Note: the PDK is modified. The flow below ran on IHP SG13G2 with a modified .lib file, in which the cells' delays, pin capacitances and power were randomly rescaled. The results are therefore not those of the original IHP SG13G2. The other PDK files (.lef, .gds, wire RC) are unchanged.

`src/rtl/prog_loader_pkg.sv`:
```
// Shared definitions for the byte-stream boot loader: command bytes, FSM states and targets.
// LOADER_CHECKSUM_EN (optional) enables the trailing XOR byte and the CHK state.
package prog_loader_pkg;

   localparam logic [7:0] CMD_LOAD_I = 8'hA1;
   localparam logic [7:0] CMD_LOAD_D = 8'hD1;
   localparam logic [7:0] CMD_RUN    = 8'h5A;
   localparam logic [7:0] CMD_HALT   = 8'hC3;

   typedef enum logic [2:0] {
      ST_IDLE   = 3'd0,
      ST_CNT_LO = 3'd1,
      ST_CNT_HI = 3'd2,
      ST_DATA   = 3'd3,
      ST_WRITE  = 3'd4,
      ST_RUN    = 3'd5,
      ST_ERR    = 3'd6,
      ST_CHK    = 3'd7
   } state_e;

   typedef enum logic {
      TGT_INSTR = 1'b0,
      TGT_DATA  = 1'b1
   } target_e;

   function automatic logic is_load_cmd(input logic [7:0] b);
      return (b == CMD_LOAD_I) || (b == CMD_LOAD_D);
   endfunction

endpackage

```
`src/rtl/prog_loader_if.sv`:
```
// Loader bus: inbound byte stream plus the BRAM write ports and run-control outputs.
// master = stream source / observer side, slave = the loader itself.
interface prog_loader_if #(
   parameter int ADDR_WIDTH = 10
);
   logic [7:0]            s_dat;
   logic                  s_valid;
   logic                  s_ready;
   logic [ADDR_WIDTH-1:0] i_w_addr;
   logic [31:0]           i_w_dat;
   logic                  i_w_enb;
   logic [ADDR_WIDTH-1:0] d_w_addr;
   logic [31:0]           d_w_dat;
   logic                  d_w_enb;
   logic                  pc_stall;
   logic                  i_r_enb;
   logic                  busy;
   logic                  err;

   modport master (
      output s_dat, s_valid,
      input  s_ready, i_w_addr, i_w_dat, i_w_enb, d_w_addr, d_w_dat, d_w_enb,
             pc_stall, i_r_enb, busy, err
   );

   modport slave (
      input  s_dat, s_valid,
      output s_ready, i_w_addr, i_w_dat, i_w_enb, d_w_addr, d_w_dat, d_w_enb,
             pc_stall, i_r_enb, busy, err
   );
endinterface

```
`src/rtl/prog_loader_byte_packer.sv`:
```
// 8->32 little-endian word assembler: the first byte of a word lands in [7:0].
// word_nxt/word_done are combinational so the caller can capture the full word on the 4th byte.
module byte_packer (
   input  logic        clk,
   input  logic        rst,
   input  logic        clr,
   input  logic        byte_vld,
   input  logic [7:0]  byte_in,
   output logic [31:0] word_nxt,
   output logic        word_done
);

   // Only the three most recent bytes need storing; the fourth arrives with word_done.
   logic [23:0] word_q, word_d;
   logic [1:0]  cnt_q, cnt_d;

   always_comb begin
      word_nxt  = {byte_in, word_q};
      word_done = byte_vld && (cnt_q == 2'd3);
      word_d    = word_q;
      cnt_d     = cnt_q;
      if (clr) begin
         word_d = '0;
         cnt_d  = '0;
      end else if (byte_vld) begin
         word_d = word_nxt[31:8];
         cnt_d  = cnt_q + 2'd1;
      end
   end

   always_ff @(posedge clk) begin
      if (!rst) begin
         word_q <= '0;
         cnt_q  <= '0;
      end else begin
         word_q <= word_d;
         cnt_q  <= cnt_d;
      end
   end

endmodule

```
`src/rtl/prog_loader.sv`:
```
// Framed byte-stream boot loader writing 32-bit words into instruction/data BRAMs and gating run.
// Optional trailing XOR checksum per frame when LOADER_CHECKSUM_EN is defined.
module prog_loader
   import prog_loader_pkg::*;
#(
   parameter int ADDR_WIDTH = 10,
   parameter int MAX_WORDS  = 256
) (
   input  logic         clk,
   input  logic         rst,
   prog_loader_if.slave bus
);

   state_e                state_q, state_d;
   target_e               tgt_q, tgt_d;
   logic [7:0]            cnt_lo_q, cnt_lo_d;
   logic [15:0]           count_q, count_d;
   logic [15:0]           word_idx_q, word_idx_d;
   logic [ADDR_WIDTH-1:0] addr_q, addr_d;
   logic [ADDR_WIDTH-1:0] i_w_addr_q, i_w_addr_d, d_w_addr_q, d_w_addr_d;
   logic [31:0]           i_w_dat_q, i_w_dat_d, d_w_dat_q, d_w_dat_d;
   logic                  i_w_enb_q, i_w_enb_d, d_w_enb_q, d_w_enb_d;
   logic                  pc_stall_q, pc_stall_d;
   logic                  i_r_enb_q, i_r_enb_d;
   logic                  err_q, err_d;
`ifdef LOADER_CHECKSUM_EN
   logic [7:0]            chk_q, chk_d;
`endif

   logic        s_ready, accept;
   logic        pack_vld, pack_clr, word_done;
   logic [31:0] word_nxt;
   logic [15:0] count_new;

   assign s_ready   = (state_q != ST_WRITE);
   assign accept    = bus.s_valid && s_ready;
   assign pack_vld  = accept && (state_q == ST_DATA);
   assign count_new = {bus.s_dat, cnt_lo_q};

   byte_packer u_packer (
      .clk       (clk),
      .rst       (rst),
      .clr       (pack_clr),
      .byte_vld  (pack_vld),
      .byte_in   (bus.s_dat),
      .word_nxt  (word_nxt),
      .word_done (word_done)
   );

   always_comb begin
      state_d    = state_q;
      tgt_d      = tgt_q;
      cnt_lo_d   = cnt_lo_q;
      count_d    = count_q;
      word_idx_d = word_idx_q;
      addr_d     = addr_q;
      i_w_addr_d = i_w_addr_q;
      i_w_dat_d  = i_w_dat_q;
      d_w_addr_d = d_w_addr_q;
      d_w_dat_d  = d_w_dat_q;
      i_w_enb_d  = 1'b0;
      d_w_enb_d  = 1'b0;
      pack_clr   = 1'b0;
`ifdef LOADER_CHECKSUM_EN
      chk_d      = chk_q;
`endif

      case (state_q)
         ST_IDLE: begin
            if (accept) begin
               if (is_load_cmd(bus.s_dat)) begin
                  state_d = ST_CNT_LO;
                  tgt_d   = (bus.s_dat == CMD_LOAD_D) ? TGT_DATA : TGT_INSTR;
               end else if (bus.s_dat == CMD_RUN) begin
                  state_d = ST_RUN;
               end else begin
                  state_d = ST_ERR;
               end
            end
         end
         ST_CNT_LO: begin
            if (accept) begin
               cnt_lo_d = bus.s_dat;
               state_d  = ST_CNT_HI;
            end
         end
         ST_CNT_HI: begin
            if (accept) begin
               count_d = count_new;
               if (count_new == 16'd0) begin
                  state_d = ST_IDLE;
               end else if ({16'd0, count_new} > MAX_WORDS) begin
                  state_d = ST_ERR;
               end else begin
                  state_d    = ST_DATA;
                  word_idx_d = '0;
                  addr_d     = '0;
                  pack_clr   = 1'b1;
`ifdef LOADER_CHECKSUM_EN
                  chk_d      = '0;
`endif
               end
            end
         end
         ST_DATA: begin
            if (accept) begin
`ifdef LOADER_CHECKSUM_EN
               chk_d = chk_q ^ bus.s_dat;
`endif
               // Strobe is registered here so it is high during the WRITE cycle.
               if (word_done) begin
                  state_d = ST_WRITE;
                  if (tgt_q == TGT_DATA) begin
                     d_w_enb_d  = 1'b1;
                     d_w_addr_d = addr_q;
                     d_w_dat_d  = word_nxt;
                  end else begin
                     i_w_enb_d  = 1'b1;
                     i_w_addr_d = addr_q;
                     i_w_dat_d  = word_nxt;
                  end
               end
            end
         end
         ST_WRITE: begin
            word_idx_d = word_idx_q + 16'd1;
            addr_d     = addr_q + ADDR_WIDTH'(4);
            if (word_idx_q == count_q - 16'd1) begin
`ifdef LOADER_CHECKSUM_EN
               state_d = ST_CHK;
`else
               state_d = ST_IDLE;
`endif
            end else begin
               state_d = ST_DATA;
            end
         end
`ifdef LOADER_CHECKSUM_EN
         ST_CHK: begin
            if (accept) begin
               state_d = (bus.s_dat == chk_q) ? ST_IDLE : ST_ERR;
            end
         end
`endif
         ST_RUN: begin
            if (accept && (bus.s_dat == CMD_HALT)) begin
               state_d = ST_IDLE;
            end
         end
         ST_ERR: begin
            state_d = ST_ERR;
         end
         default: begin
            state_d = ST_ERR;
         end
      endcase

      // Run-control outputs follow the state being entered, so they change on that edge.
      pc_stall_d = (state_d != ST_RUN);
      i_r_enb_d  = (state_d == ST_RUN);
      err_d      = (state_d == ST_ERR);
   end

   always_ff @(posedge clk) begin
      if (!rst) begin
         state_q    <= ST_IDLE;
         tgt_q      <= TGT_INSTR;
         cnt_lo_q   <= '0;
         count_q    <= '0;
         word_idx_q <= '0;
         addr_q     <= '0;
         i_w_addr_q <= '0;
         i_w_dat_q  <= '0;
         i_w_enb_q  <= 1'b0;
         d_w_addr_q <= '0;
         d_w_dat_q  <= '0;
         d_w_enb_q  <= 1'b0;
         pc_stall_q <= 1'b1;
         i_r_enb_q  <= 1'b0;
         err_q      <= 1'b0;
`ifdef LOADER_CHECKSUM_EN
         chk_q      <= '0;
`endif
      end else begin
         state_q    <= state_d;
         tgt_q      <= tgt_d;
         cnt_lo_q   <= cnt_lo_d;
         count_q    <= count_d;
         word_idx_q <= word_idx_d;
         addr_q     <= addr_d;
         i_w_addr_q <= i_w_addr_d;
         i_w_dat_q  <= i_w_dat_d;
         i_w_enb_q  <= i_w_enb_d;
         d_w_addr_q <= d_w_addr_d;
         d_w_dat_q  <= d_w_dat_d;
         d_w_enb_q  <= d_w_enb_d;
         pc_stall_q <= pc_stall_d;
         i_r_enb_q  <= i_r_enb_d;
         err_q      <= err_d;
`ifdef LOADER_CHECKSUM_EN
         chk_q      <= chk_d;
`endif
      end
   end

   assign bus.s_ready  = s_ready;
   assign bus.i_w_addr = i_w_addr_q;
   assign bus.i_w_dat  = i_w_dat_q;
   assign bus.i_w_enb  = i_w_enb_q;
   assign bus.d_w_addr = d_w_addr_q;
   assign bus.d_w_dat  = d_w_dat_q;
   assign bus.d_w_enb  = d_w_enb_q;
   assign bus.pc_stall = pc_stall_q;
   assign bus.i_r_enb  = i_r_enb_q;
   assign bus.err      = err_q;
   assign bus.busy     = (state_q == ST_CNT_LO) || (state_q == ST_CNT_HI) ||
                         (state_q == ST_DATA)   || (state_q == ST_WRITE)  ||
                         (state_q == ST_CHK);

endmodule

```
`src/flat_wrapper.sv`:
```
// flat-port wrapper written by rule: the top's interface ports become plain ports
module prog_loader_flat import prog_loader_pkg::*;
#(
   parameter int ADDR_WIDTH = 10,
   parameter int MAX_WORDS  = 256
)
  (clk, rst, bus_s_dat, bus_s_valid, bus_s_ready, bus_i_w_addr, bus_i_w_dat, bus_i_w_enb, bus_d_w_addr, bus_d_w_dat, bus_d_w_enb, bus_pc_stall, bus_i_r_enb, bus_busy, bus_err);
  prog_loader_if #(.ADDR_WIDTH(ADDR_WIDTH)) bus_i ();
  input  logic clk;
  input  logic rst;
  input wire logic [$bits(bus_i.s_dat)-1:0] bus_s_dat;
  input wire logic [$bits(bus_i.s_valid)-1:0] bus_s_valid;
  output wire logic [$bits(bus_i.s_ready)-1:0] bus_s_ready;
  output wire logic [$bits(bus_i.i_w_addr)-1:0] bus_i_w_addr;
  output wire logic [$bits(bus_i.i_w_dat)-1:0] bus_i_w_dat;
  output wire logic [$bits(bus_i.i_w_enb)-1:0] bus_i_w_enb;
  output wire logic [$bits(bus_i.d_w_addr)-1:0] bus_d_w_addr;
  output wire logic [$bits(bus_i.d_w_dat)-1:0] bus_d_w_dat;
  output wire logic [$bits(bus_i.d_w_enb)-1:0] bus_d_w_enb;
  output wire logic [$bits(bus_i.pc_stall)-1:0] bus_pc_stall;
  output wire logic [$bits(bus_i.i_r_enb)-1:0] bus_i_r_enb;
  output wire logic [$bits(bus_i.busy)-1:0] bus_busy;
  output wire logic [$bits(bus_i.err)-1:0] bus_err;
  assign bus_i.s_dat = bus_s_dat;
  assign bus_i.s_valid = bus_s_valid;
  assign bus_s_ready = bus_i.s_ready;
  assign bus_i_w_addr = bus_i.i_w_addr;
  assign bus_i_w_dat = bus_i.i_w_dat;
  assign bus_i_w_enb = bus_i.i_w_enb;
  assign bus_d_w_addr = bus_i.d_w_addr;
  assign bus_d_w_dat = bus_i.d_w_dat;
  assign bus_d_w_enb = bus_i.d_w_enb;
  assign bus_pc_stall = bus_i.pc_stall;
  assign bus_i_r_enb = bus_i.i_r_enb;
  assign bus_busy = bus_i.busy;
  assign bus_err = bus_i.err;
  prog_loader #(.ADDR_WIDTH(ADDR_WIDTH), .MAX_WORDS(MAX_WORDS)) u_core (.clk(clk), .rst(rst), .bus(bus_i));
endmodule
```
`config.mk`:
```
export PLATFORM = ihp-sg13g2
export DESIGN_NAME = prog_loader_flat
export DESIGN_NICKNAME = d
export VERILOG_FILES = /design/src/rtl/prog_loader_pkg.sv /design/src/rtl/prog_loader_if.sv /design/src/rtl/prog_loader_byte_packer.sv /design/src/rtl/prog_loader.sv /design/src/flat_wrapper.sv
export SDC_FILE = /design/constraint.sdc
export NUM_CORES = 1
export LEC_CHECK = 0
export BUFFER_PORTS_ARGS = -buffer_cell sg13g2_buf_2
export CORE_ASPECT_RATIO = 1.5
export CORE_MARGIN = 25
export CORE_UTILIZATION = 40
export DETAILED_ROUTE_END_ITERATION = 10
export HOLD_SLACK_MARGIN = 0.03
export LIB_FILES = /design/modified/sg13g2_stdcell_typ_1p20V_25C.lib
export PLACE_DENSITY = 0.56
export RECOVER_POWER = 25
export SYNTH_ARGS = -nofsm -noshare
export SYNTH_HDL_FRONTEND = slang
export SYNTH_SLANG_ARGS = --single-unit
```
`constraint.sdc`:
```
create_clock -name clk -period 2.88 [get_ports clk]
set_input_delay 0.576 -clock clk [delete_from_list [all_inputs] [get_ports clk]]
set_output_delay 0.576 -clock clk [all_outputs]
set_load 0.02 [all_outputs]
```
`ihp-sg13g2_excerpts/config.mk`:
```
# Excerpt of ihp-sg13g2/config.mk
# A value set with ?= is a default, which the design's own settings replace.
export DONT_USE_CELLS += \
sg13g2_lgcp_1 \
sg13g2_sighold \
sg13g2_slgcp_1 \
sg13g2_dfrbp_2
export IO_PLACER_V ?= Metal2
export IO_PLACER_H ?= Metal3
export CORE_MARGIN ?= 17.5
export PLACE_DENSITY ?= 0.65
export MIN_ROUTING_LAYER    ?= Metal2
export MAX_ROUTING_LAYER    ?= Metal5
```
`ihp-sg13g2_excerpts/tech.lef`:
```
# Excerpt of ihp-sg13g2/lef/sg13g2_tech.lef
LAYER Metal1
  TYPE ROUTING ;
  DIRECTION HORIZONTAL ;
  PITCH 0.42 ;
  WIDTH 0.16 ;
END Metal1
LAYER Metal2
  TYPE ROUTING ;
  DIRECTION VERTICAL ;
  PITCH 0.48 ;
  WIDTH 0.20 ;
END Metal2
LAYER Metal3
  TYPE ROUTING ;
  DIRECTION HORIZONTAL ;
  PITCH 0.42 ;
  WIDTH 0.20 ;
END Metal3
LAYER Metal4
  TYPE ROUTING ;
  DIRECTION VERTICAL ;
  PITCH 0.48 ;
  WIDTH 0.20 ;
END Metal4
LAYER Metal5
  TYPE ROUTING ;
  DIRECTION HORIZONTAL ;
  PITCH 0.42 ;
  WIDTH 0.20 ;
END Metal5
# Excerpt of ihp-sg13g2/lef/sg13g2_stdcell.lef
SITE CoreSite
  CLASS CORE ;
  SIZE 0.48 BY 3.78 ;
END CoreSite
```
`ihp-sg13g2_excerpts/setRC.tcl`:
```
# Excerpt of ihp-sg13g2/setRC.tcl
# Resistance in kohm and capacitance in pF, per um of wire. Final timing uses extracted values instead.
set_layer_rc -layer Metal2 -resistance 2.53519E-03 -capacitance 1.69121E-04
set_layer_rc -layer Metal3 -resistance 1.54329E-03 -capacitance 1.82832E-04
set_layer_rc -layer Metal4 -resistance 6.31424E-04 -capacitance 1.66454E-04
set_layer_rc -layer Metal5 -resistance 6.84051E-04 -capacitance 8.57431E-05
set_wire_rc -signal -resistance 2.07259E-03 -capacitance 1.73072E-04
set_wire_rc -clock -resistance 2.48603E-03 -capacitance 1.44812E-04
```
`ihp-sg13g2_excerpts/modified/cells.lib`:
```
/* modified .lib: these are not the original PDK's values */
/* Excerpt of the modified library that the flow read. Cells: for some kinds of gate, the type with
   the most total area after synthesis of the first run. Some cells of the worst setup path after
   synthesis of the first run are included. Delay tables are given for some arcs of that path, cut
   to the rows and columns near its slews and loads. Further tables are examples, with their first
   few index points only. Everything else is left out. */
/* /design/modified/sg13g2_stdcell_typ_1p20V_25C.lib (modified) */
library (sg13g2_stdcell_typ_1p20V_25C) {
  delay_model : table_lookup;
  capacitive_load_unit (1,pf);
  leakage_power_unit : "1pW";
  time_unit : "1ns";
  voltage_unit : "1V";
  input_threshold_pct_fall : 50;
  input_threshold_pct_rise : 50;
  nom_voltage : 1.2;
  output_threshold_pct_fall : 50;
  output_threshold_pct_rise : 50;
  slew_lower_threshold_pct_fall : 20;
  slew_lower_threshold_pct_rise : 20;
  slew_upper_threshold_pct_fall : 80;
  slew_upper_threshold_pct_rise : 80;
  power_lut_template (POWER_7x7ds1) {
    variable_1 : input_transition_time;
    variable_2 : total_output_net_capacitance;
  }
  lu_table_template (TIMING_DELAY_7x7ds1) {
    variable_1 : input_net_transition;
    variable_2 : total_output_net_capacitance;
  }
  power_lut_template (passive_POWER_7x1ds1) {
    variable_1 : input_transition_time;
  }
  cell (sg13g2_a21oi_1) {
    area : 9.072;
    cell_leakage_power : 75.5548;
    pin (Y) {
      direction : "output";
      function : "!((A1*A2)+B1)";
      timing () {
        related_pin : "A1";
        timing_sense : negative_unate;
        timing_type : combinational;
        cell_fall (TIMING_DELAY_7x7ds1) {
          index_1 ("0.0186, 0.0966, 0.174");
          index_2 ("0.001, 0.0234, 0.039");
          values ( \
            "0.0742359, 0.252441, 0.37281", \
            "0.129029, 0.33142, 0.452875", \
            "0.163309, 0.400884, 0.529096" \
          );
        }
      }
      internal_power () {
        related_pin : "B1";
        rise_power (POWER_7x7ds1) {
          index_1 ("0.0186, 0.0966, 0.174");
          index_2 ("0.001, 0.0234");
          values ( \
            "0.00313079, 0.00375545", \
            "0.0030478, 0.00340801", \
            "0.00326279, 0.00330114" \
          );
        }
      }
    }
    pin (A1) {
      direction : "input";
      capacitance : 0.00325503;
    }
    pin (A2) {
      direction : "input";
      capacitance : 0.00329345;
    }
    pin (B1) {
      direction : "input";
      capacitance : 0.00310855;
    }
  }
  cell (sg13g2_and2_1) {
    area : 9.072;
    cell_leakage_power : 72.9333;
    pin (X) {
      direction : "output";
      function : "(A*B)";
    }
    pin (A) {
      direction : "input";
      capacitance : 0.00310192;
    }
    pin (B) {
      direction : "input";
      capacitance : 0.00309407;
    }
  }
  cell (sg13g2_and3_1) {
    area : 12.7008;
    pin (X) {
      direction : "output";
      function : "(A*B*C)";
      timing () {
        related_pin : "C";
        timing_sense : positive_unate;
        timing_type : combinational;
        cell_rise (TIMING_DELAY_7x7ds1) {
          index_1 ("0.174, 0.3294");
          index_2 ("0.001, 0.0234");
          values ( \
            "0.169585, 0.255575", \
            "0.204773, 0.29408" \
          );
        }
      }
    }
    pin (A) {
      direction : "input";
      capacitance : 0.00309358;
    }
    pin (B) {
      direction : "input";
      capacitance : 0.00306758;
    }
    pin (C) {
      direction : "input";
      capacitance : 0.00307743;
    }
  }
  cell (sg13g2_buf_1) {
    area : 7.2576;
    cell_leakage_power : 101.492;
    pin (X) {
      direction : "output";
      function : "A";
      timing () {
        related_pin : "A";
        timing_sense : positive_unate;
        timing_type : combinational;
        cell_fall (TIMING_DELAY_7x7ds1) {
          index_1 ("0.0186, 0.0966, 0.174");
          index_2 ("0.001, 0.0234, 0.039");
          values ( \
            "0.0548062, 0.112207, 0.148485", \
            "0.0889006, 0.147821, 0.184168", \
            "0.109638, 0.170003, 0.206463" \
          );
        }
      }
    }
    pin (A) {
      direction : "input";
      capacitance : 0.00187861;
    }
  }
  cell (sg13g2_dfrbpq_1) {
    area : 48.9888;
    cell_leakage_power : 250.153;
    pin (Q) {
      direction : "output";
      function : "IQ";
      timing () {
        related_pin : "CLK";
        timing_sense : non_unate;
        timing_type : rising_edge;
        cell_rise (TIMING_DELAY_7x7ds1) {
          index_1 ("0.0186, 0.0966, 0.174");
          index_2 ("0.001, 0.0234");
          values ( \
            "0.164128, 0.232634", \
            "0.203577, 0.272687", \
            "0.23053, 0.299513" \
          );
        }
      }
    }
    pin (CLK) {
      direction : "input";
      capacitance : 0.00232653;
      internal_power () {
        rise_power (passive_POWER_7x1ds1) {
          index_1 ("0.0186, 0.0966");
          values ( \
            "0.0129248, 0.0124728" \
          );
        }
      }
    }
    pin (D) {
      direction : "input";
      capacitance : 0.00119248;
    }
    pin (RESET_B) {
      direction : "input";
      capacitance : 0.00427279;
    }
    ff (IQ,IQN) {
      clear : "RESET_B'";
      clocked_on : "CLK";
      next_state : "D";
    }
  }
  cell (sg13g2_inv_1) {
    area : 5.4432;
    cell_leakage_power : 31.5016;
    pin (Y) {
      direction : "output";
      function : "!(A)";
      timing () {
        related_pin : "A";
        timing_sense : negative_unate;
        timing_type : combinational;
        cell_rise (TIMING_DELAY_7x7ds1) {
          index_1 ("0.0186, 0.0966, 0.174");
          index_2 ("0.001, 0.0234, 0.039");
          values ( \
            "0.0345487, 0.142627, 0.21527", \
            "0.0669201, 0.213997, 0.289535", \
            "0.0830916, 0.27053, 0.354878" \
          );
        }
      }
    }
    pin (A) {
      direction : "input";
      capacitance : 0.00260938;
    }
  }
  cell (sg13g2_mux2_1) {
    area : 18.144;
    cell_leakage_power : 169.974;
    pin (X) {
      direction : "output";
      function : "(!S*A0)+(S*A1)";
      timing () {
        related_pin : "A0";
        timing_sense : positive_unate;
        timing_type : combinational;
        cell_rise (TIMING_DELAY_7x7ds1) {
          index_1 ("0.0186, 0.0966, 0.174");
          index_2 ("0.001, 0.0234");
          values ( \
            "0.0925374, 0.175255", \
            "0.134134, 0.217242", \
            "0.162441, 0.246594" \
          );
        }
      }
    }
    pin (A0) {
      direction : "input";
      capacitance : 0.00319763;
    }
    pin (A1) {
      direction : "input";
      capacitance : 0.0033173;
    }
    pin (S) {
      direction : "input";
      capacitance : 0.00580786;
    }
  }
  cell (sg13g2_nand2_1) {
    area : 7.2576;
    cell_leakage_power : 47.9349;
    pin (Y) {
      direction : "output";
      function : "!(A*B)";
      internal_power () {
        related_pin : "B";
        rise_power (POWER_7x7ds1) {
          index_1 ("0.0186, 0.0966, 0.174");
          index_2 ("0.001, 0.0234, 0.039");
          values ( \
            "0.00257032, 0.00276473, 0.00273221", \
            "0.00236931, 0.00258536, 0.0025922", \
            "0.0025226, 0.0025041, 0.00255299" \
          );
        }
      }
    }
    pin (A) {
      direction : "input";
      capacitance : 0.0024819;
    }
    pin (B) {
      direction : "input";
      capacitance : 0.00256118;
    }
  }
  cell (sg13g2_nand4_1) {
    area : 10.8864;
    pin (Y) {
      direction : "output";
      function : "!(A*B*C*D)";
      timing () {
        related_pin : "D";
        timing_sense : negative_unate;
        timing_type : combinational;
        cell_fall (TIMING_DELAY_7x7ds1) {
          index_1 ("0.0186, 0.0966");
          index_2 ("0.001, 0.0234");
          values ( \
            "0.085445, 0.268717", \
            "0.112058, 0.298685" \
          );
        }
      }
    }
    pin (A) {
      direction : "input";
      capacitance : 0.00246909;
    }
    pin (B) {
      direction : "input";
      capacitance : 0.00258889;
    }
    pin (C) {
      direction : "input";
      capacitance : 0.002605;
    }
    pin (D) {
      direction : "input";
      capacitance : 0.00257943;
    }
  }
  cell (sg13g2_nor2_1) {
    area : 7.2576;
    cell_leakage_power : 45.6079;
    pin (Y) {
      direction : "output";
      function : "!(A+B)";
    }
    pin (A) {
      direction : "input";
      capacitance : 0.00325353;
    }
    pin (B) {
      direction : "input";
      capacitance : 0.00312339;
    }
  }
  cell (sg13g2_nor3_1) {
    area : 9.072;
    pin (Y) {
      direction : "output";
      function : "!(A+B+C)";
      timing () {
        related_pin : "A";
        timing_sense : negative_unate;
        timing_type : combinational;
        cell_rise (TIMING_DELAY_7x7ds1) {
          index_1 ("0.0186, 0.0966");
          index_2 ("0.001, 0.0234, 0.039");
          values ( \
            "0.131271, 0.471279, 0.704763", \
            "0.175001, 0.518103, 0.752318" \
          );
        }
      }
    }
    pin (A) {
      direction : "input";
      capacitance : 0.00322175;
    }
    pin (B) {
      direction : "input";
      capacitance : 0.00323382;
    }
    pin (C) {
      direction : "input";
      capacitance : 0.00310167;
    }
  }
  cell (sg13g2_o21ai_1) {
    area : 9.072;
    cell_leakage_power : 58.2544;
    pin (Y) {
      direction : "output";
      function : "!((A1+A2)*B1)";
      timing () {
        related_pin : "A1";
        timing_sense : negative_unate;
        timing_type : combinational;
        cell_rise (TIMING_DELAY_7x7ds1) {
          index_1 ("0.0186, 0.0966, 0.174");
          index_2 ("0.001, 0.0234");
          values ( \
            "0.123657, 0.41371", \
            "0.176394, 0.473659", \
            "0.210685, 0.524965" \
          );
        }
      }
    }
    pin (A1) {
      direction : "input";
      capacitance : 0.00300068;
    }
    pin (A2) {
      direction : "input";
      capacitance : 0.00297313;
    }
    pin (B1) {
      direction : "input";
      capacitance : 0.00285657;
    }
  }
  cell (sg13g2_or3_1) {
    area : 12.7008;
    cell_leakage_power : 121.923;
    pin (X) {
      direction : "output";
      function : "(A+B+C)";
      timing () {
        related_pin : "A";
        timing_sense : positive_unate;
        timing_type : combinational;
        cell_rise (TIMING_DELAY_7x7ds1) {
          index_1 ("0.0186, 0.0966");
          index_2 ("0.001, 0.0234, 0.039");
          values ( \
            "0.108455, 0.222091, 0.295524", \
            "0.177143, 0.291441, 0.364807" \
          );
        }
      }
    }
    pin (A) {
      direction : "input";
      capacitance : 0.00241263;
    }
    pin (B) {
      direction : "input";
      capacitance : 0.0023507;
    }
    pin (C) {
      direction : "input";
      capacitance : 0.00223486;
    }
  }
  cell (sg13g2_tiehi) {
    area : 7.2576;
    cell_leakage_power : 36.001;
    pin (L_HI) {
      direction : "output";
      function : "1";
    }
  }
  cell (sg13g2_xnor2_1) {
    area : 14.5152;
    cell_leakage_power : 169.447;
    pin (Y) {
      direction : "output";
      function : "!(A^B)";
      timing () {
        related_pin : "A";
        timing_sense : non_unate;
        timing_type : combinational;
        cell_rise (TIMING_DELAY_7x7ds1) {
          index_1 ("0.0186, 0.0966");
          index_2 ("0.001, 0.0234");
          values ( \
            "0.0647314, 0.221834", \
            "0.097506, 0.260114" \
          );
        }
      }
    }
    pin (A) {
      direction : "input";
      capacitance : 0.00550935;
    }
    pin (B) {
      direction : "input";
      capacitance : 0.00498654;
    }
  }
}
```
# results with the modified .lib
The excerpt's cells in the synthesized netlist of the first run

Instances and area:

| cell                          | number | area of all instances (um^2) |
|---|---|---|
| dfrbpq_1                      | 163    | 7,985.2 |
| a21oi_1                       | 128    | 1,161.2 |
| nand2_1                       | 125    | 907.2 |
| mux2_1                        | 45     | 816.5 |
| o21ai_1                       | 77     | 698.5 |
| buf_1                         | 76     | 551.6 |
| and2_1                        | 46     | 417.3 |
| nor2_1                        | 43     | 312.1 |
| xnor2_1                       | 14     | 203.2 |
| nand4_1                       | 14     | 152.4 |
| nor3_1                        | 11     | 99.8 |
| inv_1                         | 16     | 87.1 |
| or3_1                         | 4      | 50.8 |
| and3_1                        | 3      | 38.1 |
| tiehi                         | 1      | 7.3 |
| types not in the excerpt (22) | 122    | 1,422.4 |
| total                         | 888    | 14,910.6 |

Slew, load and delay along the worst setup path after synthesis of the first run

No wires, ideal clock.

Kind: in2reg
Arrival at the input port: 0.5760 ns

Arcs:

| cell    | pins    | edges        | slew at the input (ns) | fanout | output load (pF) | cell delay (ns) | output arrival (ns) |
|---|---|---|---|---|---|---|---|
| buf_1   | A -> X  | fall -> fall | 0.0000                 | 9      | 0.0273           | 0.1129          | 0.6889 |
| nor3_1  | A -> Y  | fall -> rise | 0.0951                 | 2      | 0.0058           | 0.2478          | 0.9367 |
| and3_1  | C -> X  | rise -> rise | 0.1960                 | 1      | 0.0027           | 0.1811          | 1.1177 |
| nand4_1 | D -> Y  | rise -> fall | 0.0372                 | 1      | 0.0029           | 0.1078          | 1.2255 |
| buf_4   | A -> X  | fall -> fall | 0.1057                 | 10     | 0.0263           | 0.1255          | 1.3510 |
| and2_1  | B -> X  | fall -> fall | 0.0389                 | 1      | 0.0021           | 0.0818          | 1.4328 |
| buf_2   | A -> X  | fall -> fall | 0.0213                 | 6      | 0.0167           | 0.0868          | 1.5196 |
| buf_2   | A -> X  | fall -> fall | 0.0401                 | 10     | 0.0303           | 0.1150          | 1.6346 |
| o21ai_1 | A1 -> Y | fall -> rise | 0.0608                 | 1      | 0.0032           | 0.1814          | 1.8160 |
| a21oi_1 | A1 -> Y | rise -> fall | 0.1552                 | 1      | 0.0012           | 0.1570          | 1.9730 |

Data arrival time: 1.9730 ns
Data required time: 2.7265 ns
Slack: 0.7535 ns

# results with the modified .lib
==> impl_metrics.json, run 1 <==
{
  "fp-row-count": 62,
  "power_density_nw_per_um2": 357,
  "use_metal3_pct": 10.3,
  "crit_path_top_delay_cell": "or4_1",
  "holdWs_ns": 0.372,
  "avgSynthCellArea_um2": 16.8,
  "syn_area_um2": 14900,
  "grt_util_metal2_pct": 19.7,
  "worst_pin_slew_ns": 0.511,
  "synth_cells": 888,
  "diodes": 0,
  "vias": 6751,
  "start_util_pct": 40.5,
  "timing.fmax_mhz": 422,
  "ctsHoldBuffers": 0,
  "n_tap_cell": 0,
  "setup_viol": 0,
  "clockBufferDepth": 3,
  "viasPerCell": 5.65,
  "dp_hpwl_mm": 24.8,
  "gp_congestion": 0.484,
  "antenna_left": 0,
  "grt_overflow_total": 0,
  "power_frac_clock_pct": 39.6,
  "critPathKind": "register to register",
  "path_cells": "or4_1 > buf_1 > nor3_2 > xnor2_1 > a221oi_1 > nor4_2 > a221oi_1",
  "root_buffer": "buf_8",
  "grt_first_pass_wirelength_mm": 48.6,
  "cts_resized": 0,
  "rr_worst_depth": 7,
  "hold_viol": 0,
  "critPathBufInv": 1,
  "wirelength_mm": 31.8,
  "failed_checks": "fanout limit",
  "core_um2": 36800,
  "synth-seq-area-share_pct": 53.6,
  "grt_pass1_vias": 7050,
  "fin_nets": 1204,
  "reg2reg_to": "u_core.state_q[0]",
  "grt_antenna_before_repair": 0,
  "final.setup.tns_ns": 0,
  "drv_slew": 0,
  "layout-drive-gt1-share_pct": 8.54,
  "cts_buffers": 49,
  "h-tree-depth": 5,
  "swShare_pct": 13.3,
  "yosysWarnings": 1,
  "clk_latency_ns": 0.36,
  "end_kind": "register",
  "ys_types": 37,
  "path_depth": 7,
  "wl_per_cell_um": 26.6,
  "required_ns": 3.06,
  "crit_path_start_kind": "register",
  "grt_max_degree": 17,
  "die_h_um": 286,
  "grt_busiest_layer": "Metal2",
  "cp.arrival_ns": 2.55,
  "p_sw_uw": 865,
  "synth_seq_cells": 163,
  "fill_cells": 2216,
  "synthToLayoutAreaGrowth_pct": 22.3,
  "track_usage_pct": 7.26,
  "cts_setup_buffers": 0,
  "hold_path_class": "register to register",
  "crit_path_end": "u_core.state_q[0]",
  "dr.pass1.iters": 4,
  "die_area_um2": 59500,
  "drv_cap": 0,
  "seq_power_share_pct": 56.1,
  "rrSetupSlack_ns": 0.51,
  "crit_family": "simple AND/OR/NAND/NOR gates",
  "ir_worst_vdd_mv": 12.4,
  "cts_sinks": 163,
  "critPathLaunch": "u_core.count_q[0]",
  "p_int_uw": 5640,
  "port_buffers": 97,
  "drc": 0,
  "clk_pin_slew_worst_paths_ns": 0.03,
  "die_w_um": 208,
  "crit_path_max_fanout": 7,
  "slew_headroom_pct": 79.6,
  "boundaryPins": 102,
  "status": "finished, violations left",
  "drv_fanout": 1,
  "p_comb_share_pct": 4.3,
  "period_share_pct": 82.3,
  "finClkSkew_ns": 0.00592,
  "drtIter0Drc": 376,
  "fin_crit_ns": 2.37,
  "timing.rr.start": "u_core.count_q[0]",
  "p_leak_uw": 0.775,
  "cpPeakStageDelay_ns": 0.43,
  "grtUsagemetal4_pct": 0,
  "cts_tree": "done",
  "grt_setup_unrepaired": "false",
  "cpMostUsedCell": "a221oi_1"
}
-- worst min-delay path by stage --
stage,to,slack (ns),start,cells after the start
2_1_floorplan,u_core.bus.i_w_dat[0],0.34,u_core.u_packer.word_q[0],2
3_3_place_gp,u_core.u_packer.word_q[0],0.37,u_core.u_packer.word_q[0],2
3_5_place_dp,u_core.u_packer.word_q[0],0.38,u_core.u_packer.word_q[0],2
4_1_cts,u_core.bus.i_w_dat[0],0.38,u_core.u_packer.word_q[0],2
5_1_grt,u_core.count_q[6],0.42,u_core.cnt_lo_q[6],2
6_report,u_core.bus.i_w_dat[0],0.37,u_core.u_packer.word_q[0],2
-- area by class of cell --
| class | count | area (µm²) | share of cell area [%] |
|---|---|---|---|
| timing repair buffer | 186 | 1420 | 7.78 |
| clock buffer | 49 | 1500 | 8.25 |
| inverter | 17 | 94.3 | 0.517 |
| multi-input combinational | 609 | 6000 | 32.9 |
| sequential | 163 | 7990 | 43.8 |
| tie | 167 | 1210 | 6.65 |
| clock inverter | 3 | 16.3 | 0.0896 |
-- synthesized netlist by cell type --
| cell | instances | area (µm²) |
|---|---|---|
| a21o_1 | 2 | 25.4 |
| nor2b_1 | 6 | 54.4 |
| xnor2_1 | 14 | 203 |
| nand3b_1 | 10 | 127 |
| tiehi | 1 | 7.26 |
| or2_1 | 5 | 45.4 |
| buf_16 | 1 | 45.4 |
| and4_1 | 2 | 29.0 |
| nor2_2 | 1 | 10.9 |
| buf_8 | 1 | 23.6 |
| or4_2 | 1 | 16.3 |
| a221oi_1 | 3 | 43.5 |
| xor2_1 | 2 | 29.0 |
| mux2_1 | 45 | 816 |
| nand4_1 | 14 | 152 |
| inv_2 | 1 | 7.26 |
| nor3_1 | 11 | 99.8 |
| nor4_2 | 7 | 152 |
| nand2_1 | 125 | 907 |
| nor2_1 | 43 | 312 |
| dfrbpq_1 | 163 | 7990 |
| o21ai_1 | 77 | 699 |
| nor4_1 | 5 | 54.4 |
| buf_2 | 15 | 136 |
| nor3_2 | 5 | 81.6 |
| and2_1 | 46 | 417 |
| nand2b_1 | 23 | 209 |
| a22oi_1 | 3 | 32.5 |
| buf_1 | 76 | 552 |
| and3_1 | 3 | 38.1 |
| inv_1 | 16 | 87.1 |
| or4_1 | 3 | 43.5 |
| or3_1 | 4 | 50.8 |
| buf_4 | 4 | 58.1 |
| a21oi_1 | 128 | 1160 |
| nand3_1 | 21 | 191 |
| tielo | 1 | 7.26 |
-- state kept, by name, summed over array words and instances, names as in the netlist, 2 cells and up --
signal                  count
u_core.addr_q               8
u_core.bus.i_w_dat         32
u_core.bus.d_w_dat         32
u_core.u_packer.cnt_q       2
u_core.u_packer.word_q     24
u_core.cnt_lo_q             8
u_core.count_q             16
u_core.bus.d_w_addr         8
u_core.word_idx_q          16
u_core.bus.i_w_addr         8
u_core.state_q              3
-- power groups by stage --
| stage | combinational, µW | clock [µW] | sequential (µW) |
|---|---|---|---|
| floorplan | 225 | 0 | 3670 |
| global placement | 281 | 0 | 3680 |
| detailed placement | 280 | 0 | 3680 |
| CTS | 281 | 2610 | 3650 |
| global route | 318 | 2710 | 3650 |
| finish | 283 | 2580 | 3650 |
-- worst reg2reg max path: cells and delay by family, from the launching register on --
family	cells	stage delay, ns
DFF	1	0.23
AOI/OAI and AO/OA	2	0.74
xor gates and xnor gates	1	0.13
buffers and inverters	1	0.15
and+or+nand+nor	3	0.94
-- routing by layer --
layer / share of wire [%] / up-vias / routed length [µm]
Metal5: 0 / - / 0
Metal2: 59 / 3064 / 18700
Metal3: 39 / 109 / 12400
Metal4: 2.3 / 0 / 733
Metal1: - / 3578 / -
-- cell families after synthesis --
| family | synth area share, % |
|---|---|
| XOR/XNOR | 1.56 |
| other | 0.0973 |
| multiplexers | 5.48 |
| buffers and inverters | 6.10 |
| AO/OA/AOI/OAI | 13.2 |
| flip-flops | 53.6 |
| AND/OR/NAND/NOR | 20.1 |
-- stage by stage --
stage | worst slack, ns | power [µW] | cell area [µm²] | instances | util, %
after global placement | 0.386 | 3960 | 16800 | 1142 | 45.7
after detailed placement | 0.357 | 3960 | 16800 | 1142 | 45.7
after global routing | 0.216 | 6690 | 18200 | 1194 | 49.6
final | 0.510 | 6510 | 18200 | 1194 | 49.6
after floorplan | 0.754 | 3890 | 16100 | 1053 | -
after CTS | 0.489 | 6540 | 18300 | 1194 | 49.9
-- cell usage in the layout (no fill, tap or decap), drive strengths merged, types with 10 or more instances in the layout --
cell type,instances
and2,46
xnor2,14
nor2,44
nor4,12
nand3,21
nand2b,23
inv,20
nand3b,10
nand4,14
tiehi,163
nand2,125
mux2,45
dfrbpq,163
buf,235
nor3,16
a21oi,128
o21ai,77
Note: power is estimated with default switching activity, not from simulation.
==> inputs of run 2 (changes only) <==
Settings changed: ABC_AREA from default to 1.
Clock period 2.88 ns to 2.4 ns, I/O delays scaled along.
# results with the modified .lib
==> run 2 against run 1 <==
Net effect:
- the run still ends with fanout limit unresolved
- die area up 2.6%
- sequential share of layout area down 2.0 points
- synthesized cell count up 30%
- clock power up 20%
- worst hold slack better by 0.026 ns
- design area up 4.7%
- final cell count up 26%
- first-iteration DRC count down 11%
- critical endpoint is now u_core.word_idx_q[14]
- largest cell class unchanged
- largest power group unchanged
- highest routed layer unchanged
==> impl_metrics.json, run 2 <==
{
  "status": "finished, violations left",
  "failed_checks": "fanout limit",
  "end_kind": "register",
  "diodes": 0,
  "synth_ff_type": "dfrbpq_1",
  "slew_headroom_pct": 87.5,
  "core_um2": 38000,
  "grt_setup_unrepaired": "false",
  "ir_worst_vdd_mv": 7.37,
  "setup_viol": 0,
  "finClkSkew_ns": 0.00722,
  "p_comb_share_pct": 12.2,
  "seq_power_share_pct": 52.3,
  "p_int_uw": 7250,
  "avgSynthCellArea_um2": 13.4,
  "fp-row-count": 63,
  "synth_seq_cells": 163,
  "wl_per_cell_um": 21.0,
  "drtIter0Drc": 336,
  "grt_first_pass_wirelength_mm": 48.6,
  "grtUsagemetal4_pct": 0.213,
  "synth.largest_area_cell": "dfrbpq_1",
  "boundaryPins": 102,
  "track_usage_pct": 6.93,
  "vias": 7375,
  "die_w_um": 210,
  "cp.arrival_ns": 2.40,
  "drc": 0,
  "die_area_um2": 61000,
  "fin_nets": 1510,
  "p_sw_uw": 1460,
  "period_share_pct": 90.2,
  "crit_family": "simple AND/OR/NAND/NOR gates",
  "cpPeakStageDelay_ns": 0.26,
  "power_density_nw_per_um2": 456,
  "antenna_left": 0,
  "cpMostUsedCell": "nand2_2",
  "final.setup.tns_ns": 0,
  "grt_overflow_total": 0,
  "viasPerCell": 4.92,
  "die_h_um": 290,
  "yosysMostFrequentCell": "nand2_1",
  "grt_max_degree": 17,
  "clk_latency_ns": 0.36,
  "holdWs_ns": 0.399,
  "synth_common_cells": "nand2_1 (368), inv_1 (261), dfrbpq_1 (163)",
  "cts_sinks": 163,
  "drv_fanout": 1,
  "drv_cap": 0,
  "cts_tree": "done",
  "gp_congestion": 0.503,
  "wirelength_mm": 31.5,
  "p_leak_uw": 0.773,
  "n_tap_cell": 0,
  "layout-drive-gt1-share_pct": 8.67,
  "crit_path_top_delay_cell": "dfrbpq_1",
  "timing.fmax_mhz": 462,
  "grt_util_metal2_pct": 19.3,
  "required_ns": 2.63,
  "synthToLayoutAreaGrowth_pct": 23.9,
  "yosysWarnings": 1,
  "clk_pin_slew_worst_paths_ns": 0.03,
  "dp_hpwl_mm": 25.2,
  "rrSetupSlack_ns": 0.24,
  "grt_busiest_layer": "Metal2",
  "ys_types": 26,
  "yosys-top-cells-area": "dfrbpq_1 (52%), nand2_1 (17%), inv_1 (9.2%), o21ai_1 (7.6%), nand3_1 (4.3%)",
  "layout_common_cells": "nand2_1 (368), inv_1 (264), dfrbpq_1 (163), tiehi (163), buf_1 (144)",
  "clockBufferDepth": 3,
  "swShare_pct": 16.7,
  "synth_cells": 1153,
  "synth_top_area_share_pct": 51.9,
  "worst_pin_slew_ns": 0.313,
  "fin_crit_ns": 2.16,
  "critPathKind": "register to register",
  "layout_commonest_cell": "nand2_1",
  "root_buffer": "buf_8",
  "use_metal3_pct": 9.35,
  "critPathBufInv": 12,
  "port_buffers": 97,
  "grt_pass1_vias": 7321,
  "cts_buffers": 49,
  "hold_viol": 0,
  "grt_antenna_before_repair": 0,
  "fill_cells": 2358,
  "start_util_pct": 40.6,
  "synth-seq-area-share_pct": 51.9,
  "hold_path_class": "register to register",
  "crit_path_max_fanout": 5,
  "crit_path_start_kind": "register",
  "syn_area_um2": 15400,
  "power_uw": 8710,
  "power_frac_clock_pct": 35.5,
  "dr.pass1.iters": 4,
  "drv_slew": 0,
  "h-tree-depth": 5
}
run 2: tightest hold or removal path, cell delays in order, from the launching register on:
cell and delay [ns]:
dfrbpq_1 0.18, nand2b_1 0.08, nand3_1 0.05, inv_1 0.05
run 2: what timing repair did:
item | 4_1_cts | 5_1_grt
hold buffers | 0 | 0
setup buffers | 0 | 3
resized for setup | 0 | 0
endpoints found under the setup margin | 0 | 2
run 2: cell families after synthesis:
kind of cell / Yosys count / synth area share, %
flops: 163 / 51.9
compound gates: 136 / 8.18
simple gates: 507 / 25.9
other cells: 2 / 0.0943
xor+xnor: 8 / 0.754
buf+inv: 337 / 13.2
run 2: layout make-up:
type,count,area [µm²],share of cell area [%]
sequential,163,7990,41.8
multi-input combinational,651,5360,28.1
inverter,281,1580,8.26
clock buffer,49,1500,7.88
timing repair buffer,186,1430,7.47
tie,167,1210,6.35
clock inverter,3,16.3,0.0856
run 2: final timing paths:
path / startpoint / to / cells after the start
max: u_core.word_idx_q[1] / u_core.word_idx_q[14] / 26
min: u_core.u_packer.cnt_q[1] / u_core.u_packer.cnt_q[1] / 3
max reg2reg: u_core.word_idx_q[1] / u_core.word_idx_q[14] / 26
min reg2reg: u_core.u_packer.cnt_q[1] / u_core.u_packer.cnt_q[1] / 3
run 2: through the flow:
stage,util [%],std cells,setup WS (ns),instance area [µm²]
4_1_cts,50.5,1497,0.121,19200
2_1_floorplan,-,1318,0.460,16600
3_3_place_gp,46.5,1445,0.125,17700
3_5_place_dp,46.5,1445,0.128,17700
6_report,50.3,1500,0.236,19100
5_1_grt,50.3,1500,0.0168,19100
run 2: power by group through the flow:
stage          Clock, µW  Combinational, µW  Sequential [µW]
2_1_floorplan          0                833             4570
3_3_place_gp           0               1030             4590
3_5_place_dp           0               1050             4590
4_1_cts             3140               1050             4560
5_1_grt             3270               1220             4560
6_report            3090               1060             4560
run 2: layer usage:
layer / part of all wire (%) / vias up / wire [µm]
Metal5: 0 / - / 0
Metal4: 3.1 / 0 / 967
Metal3: 37 / 100 / 11800
Metal2: 60 / 3164 / 18800
Metal1: - / 4111 / -
==> inputs of run 3 (changes only) <==
Settings changed: GPL_TIMING_DRIVEN from default to 0, RECOVER_POWER 25 to default.
# results with the modified .lib
==> run 3 against run 2 <==
Net effect:
- the flow still finishes with violations (fanout limit)
- critical path depth down 11
- die area unchanged
- power up 1.0%
==> impl_metrics.json, run 3 (synthesis gave the netlist of run 2 again) <==
{
  "status": "finished, violations left",
  "failed_checks": "fanout limit",
  "rr_worst_depth": 13,
  "period_share_pct": 91.4,
  "critPathKind": "input port to register",
  "final.setup.tns_ns": 0,
  "dp_hpwl_mm": 28.4,
  "setup_viol": 0,
  "place_inst": 1461,
  "drv_slew": 0,
  "whs_path_depth": 3,
  "synthToLayoutAreaGrowth_pct": 26.0,
  "slew_headroom_pct": 86.6,
  "drv_cap": 0,
  "dr.pass1.iters": 4,
  "die_w_um": 210,
  "crit_path_top_delay_cell": "o21ai_1",
  "drc": 0,
  "multi_input_area_um2": 5370,
  "drv_fanout": 1,
  "gp_congestion": 0.486,
  "power_uw": 8800,
  "fin_nets": 1529,
  "cp.arrival_ns": 2.43,
  "crit_path_max_fanout": 8,
  "boundaryPins": 102,
  "cts_sinks": 163,
  "n_tap_cell": 0,
  "fin_crit_ns": 2.19,
  "cts_buffers": 49,
  "required_ns": 2.64,
  "fp-row-count": 63,
  "clk_pin_slew_worst_paths_ns": 0.03,
  "h-tree-depth": 5,
  "hold_path_class": "register to register",
  "seqCellArea_um2": 7990,
  "grt_pass1_vias": 7492,
  "wirelength_mm": 35.6,
  "holdWs_ns": 0.399,
  "cts_tree": "done",
  "die_h_um": 290,
  "layout_commonest_cell": "nand2_1",
  "viasPerCell": 5.05,
  "path_cells": "buf_2 > inv_2 > nand4_1 > inv_1 > nand4_1 > nand2b_1 > nand2_1 > inv_1 > nand2_1 > nand2_2 > buf_2 > buf_1 > o21ai_1 > nand2_1 > inv_1",
  "power_density_nw_per_um2": 454,
  "clockBufferDepth": 3,
  "grt_overflow_total": 0,
  "drtIter0Drc": 424,
  "final_cells": 1519,
  "end_kind": "register",
  "port_buffers": 96,
  "timing.fmax_mhz": 456,
  "track_usage_pct": 7.85,
  "cpPeakStageDelay_ns": 0.23,
  "start_util_pct": 40.6,
  "hold_viol": 0,
  "diodes": 0,
  "grt_first_pass_wirelength_mm": 53.6,
  "wl_per_cell_um": 23.4,
  "grt_max_degree": 17,
  "p_leak_uw": 0.767,
  "layout-drive-gt1-share_pct": 13.4,
  "grt_antenna_before_repair": 0,
  "worst_pin_slew_ns": 0.337,
  "crit_path_start_kind": "input port",
  "die_area_um2": 61000,
  "core_um2": 38000,
  "ir_worst_vdd_mv": 13.5,
  "finClkSkew_ns": 0.00657,
  "vias": 7669,
  "antenna_left": 0,
  "layout_common_cells": "nand2_1 (367), inv_1 (257), dfrbpq_1 (163), tiehi (163), o21ai_1 (129)",
  "fill_cells": 2365,
  "root_buffer": "buf_8",
  "clk_latency_ns": 0.37
}
[run 3: worst paths after layout]
kind	from	end	slack (ns)
max	bus_s_dat[4]	u_core.word_idx_q[11]	0.21
min	u_core.u_packer.cnt_q[1]	u_core.u_packer.cnt_q[1]	0.40
max reg2reg	u_core.state_q[2]	u_core.bus.d_w_dat[30]	0.23
min reg2reg	u_core.u_packer.cnt_q[1]	u_core.u_packer.cnt_q[1]	0.40
[run 3: critical path: cells and delay by family]
| kind | cells | cell delay [ns] |
|---|---|---|
| AO/OA/AOI/OAI | 1 | 0.23 |
| buffers and inverters | 7 | 0.83 |
| AND/OR/NAND/NOR | 7 | 0.88 |
[run 3: layer usage]
layer   vias up  GRT usage (%)  wire length (µm)
Metal1     4144              -                 -
Metal2     3337           22.0             21200
Metal3      186           10.4             12900
Metal4        2          0.199              1490
Metal5        -              0                 5
[run 3: layout make-up]
cell class / instances / area share [%]
inverters: 281 / 8.19
plain buffers: 56 / 2.37
flip-flops and latches: 163 / 41.2
repair buffers: 149 / 6.50
multi-input cells: 651 / 27.7
clock inverters: 3 / 0.0842
tie cells: 167 / 6.25
clock buffers: 49 / 7.75
[run 3: power breakdown]
group,switching (µW),internal [µW],total [µW]
sequential,37.2,4500,4540
clock,815,2290,3110
combinational,658,498,1160
total,1510,7290,8800
[run 3: stage by stage]
| step | cell area [µm²] | worst slack, ns | util (%) |
|---|---|---|---|
| after floorplan | 16600 | 0.460 | - |
| after global placement | 17500 | -0.506 | 46.0 |
| after detailed placement | 17800 | -0.502 | 46.9 |
| after CTS | 19300 | 0.0686 | 51.0 |
| after global routing | 19400 | -0.00542 | 51.1 |
| final | 19400 | 0.208 | 51.1 |
[run 3: timing repair]
action / in CTS / in global routing
setup buffers: 0 / 6
pin swaps: 0 / 3
hold buffers: 0 / 0
endpoints found under the setup margin: 24 / 86
gates resized for setup: 4 / 9
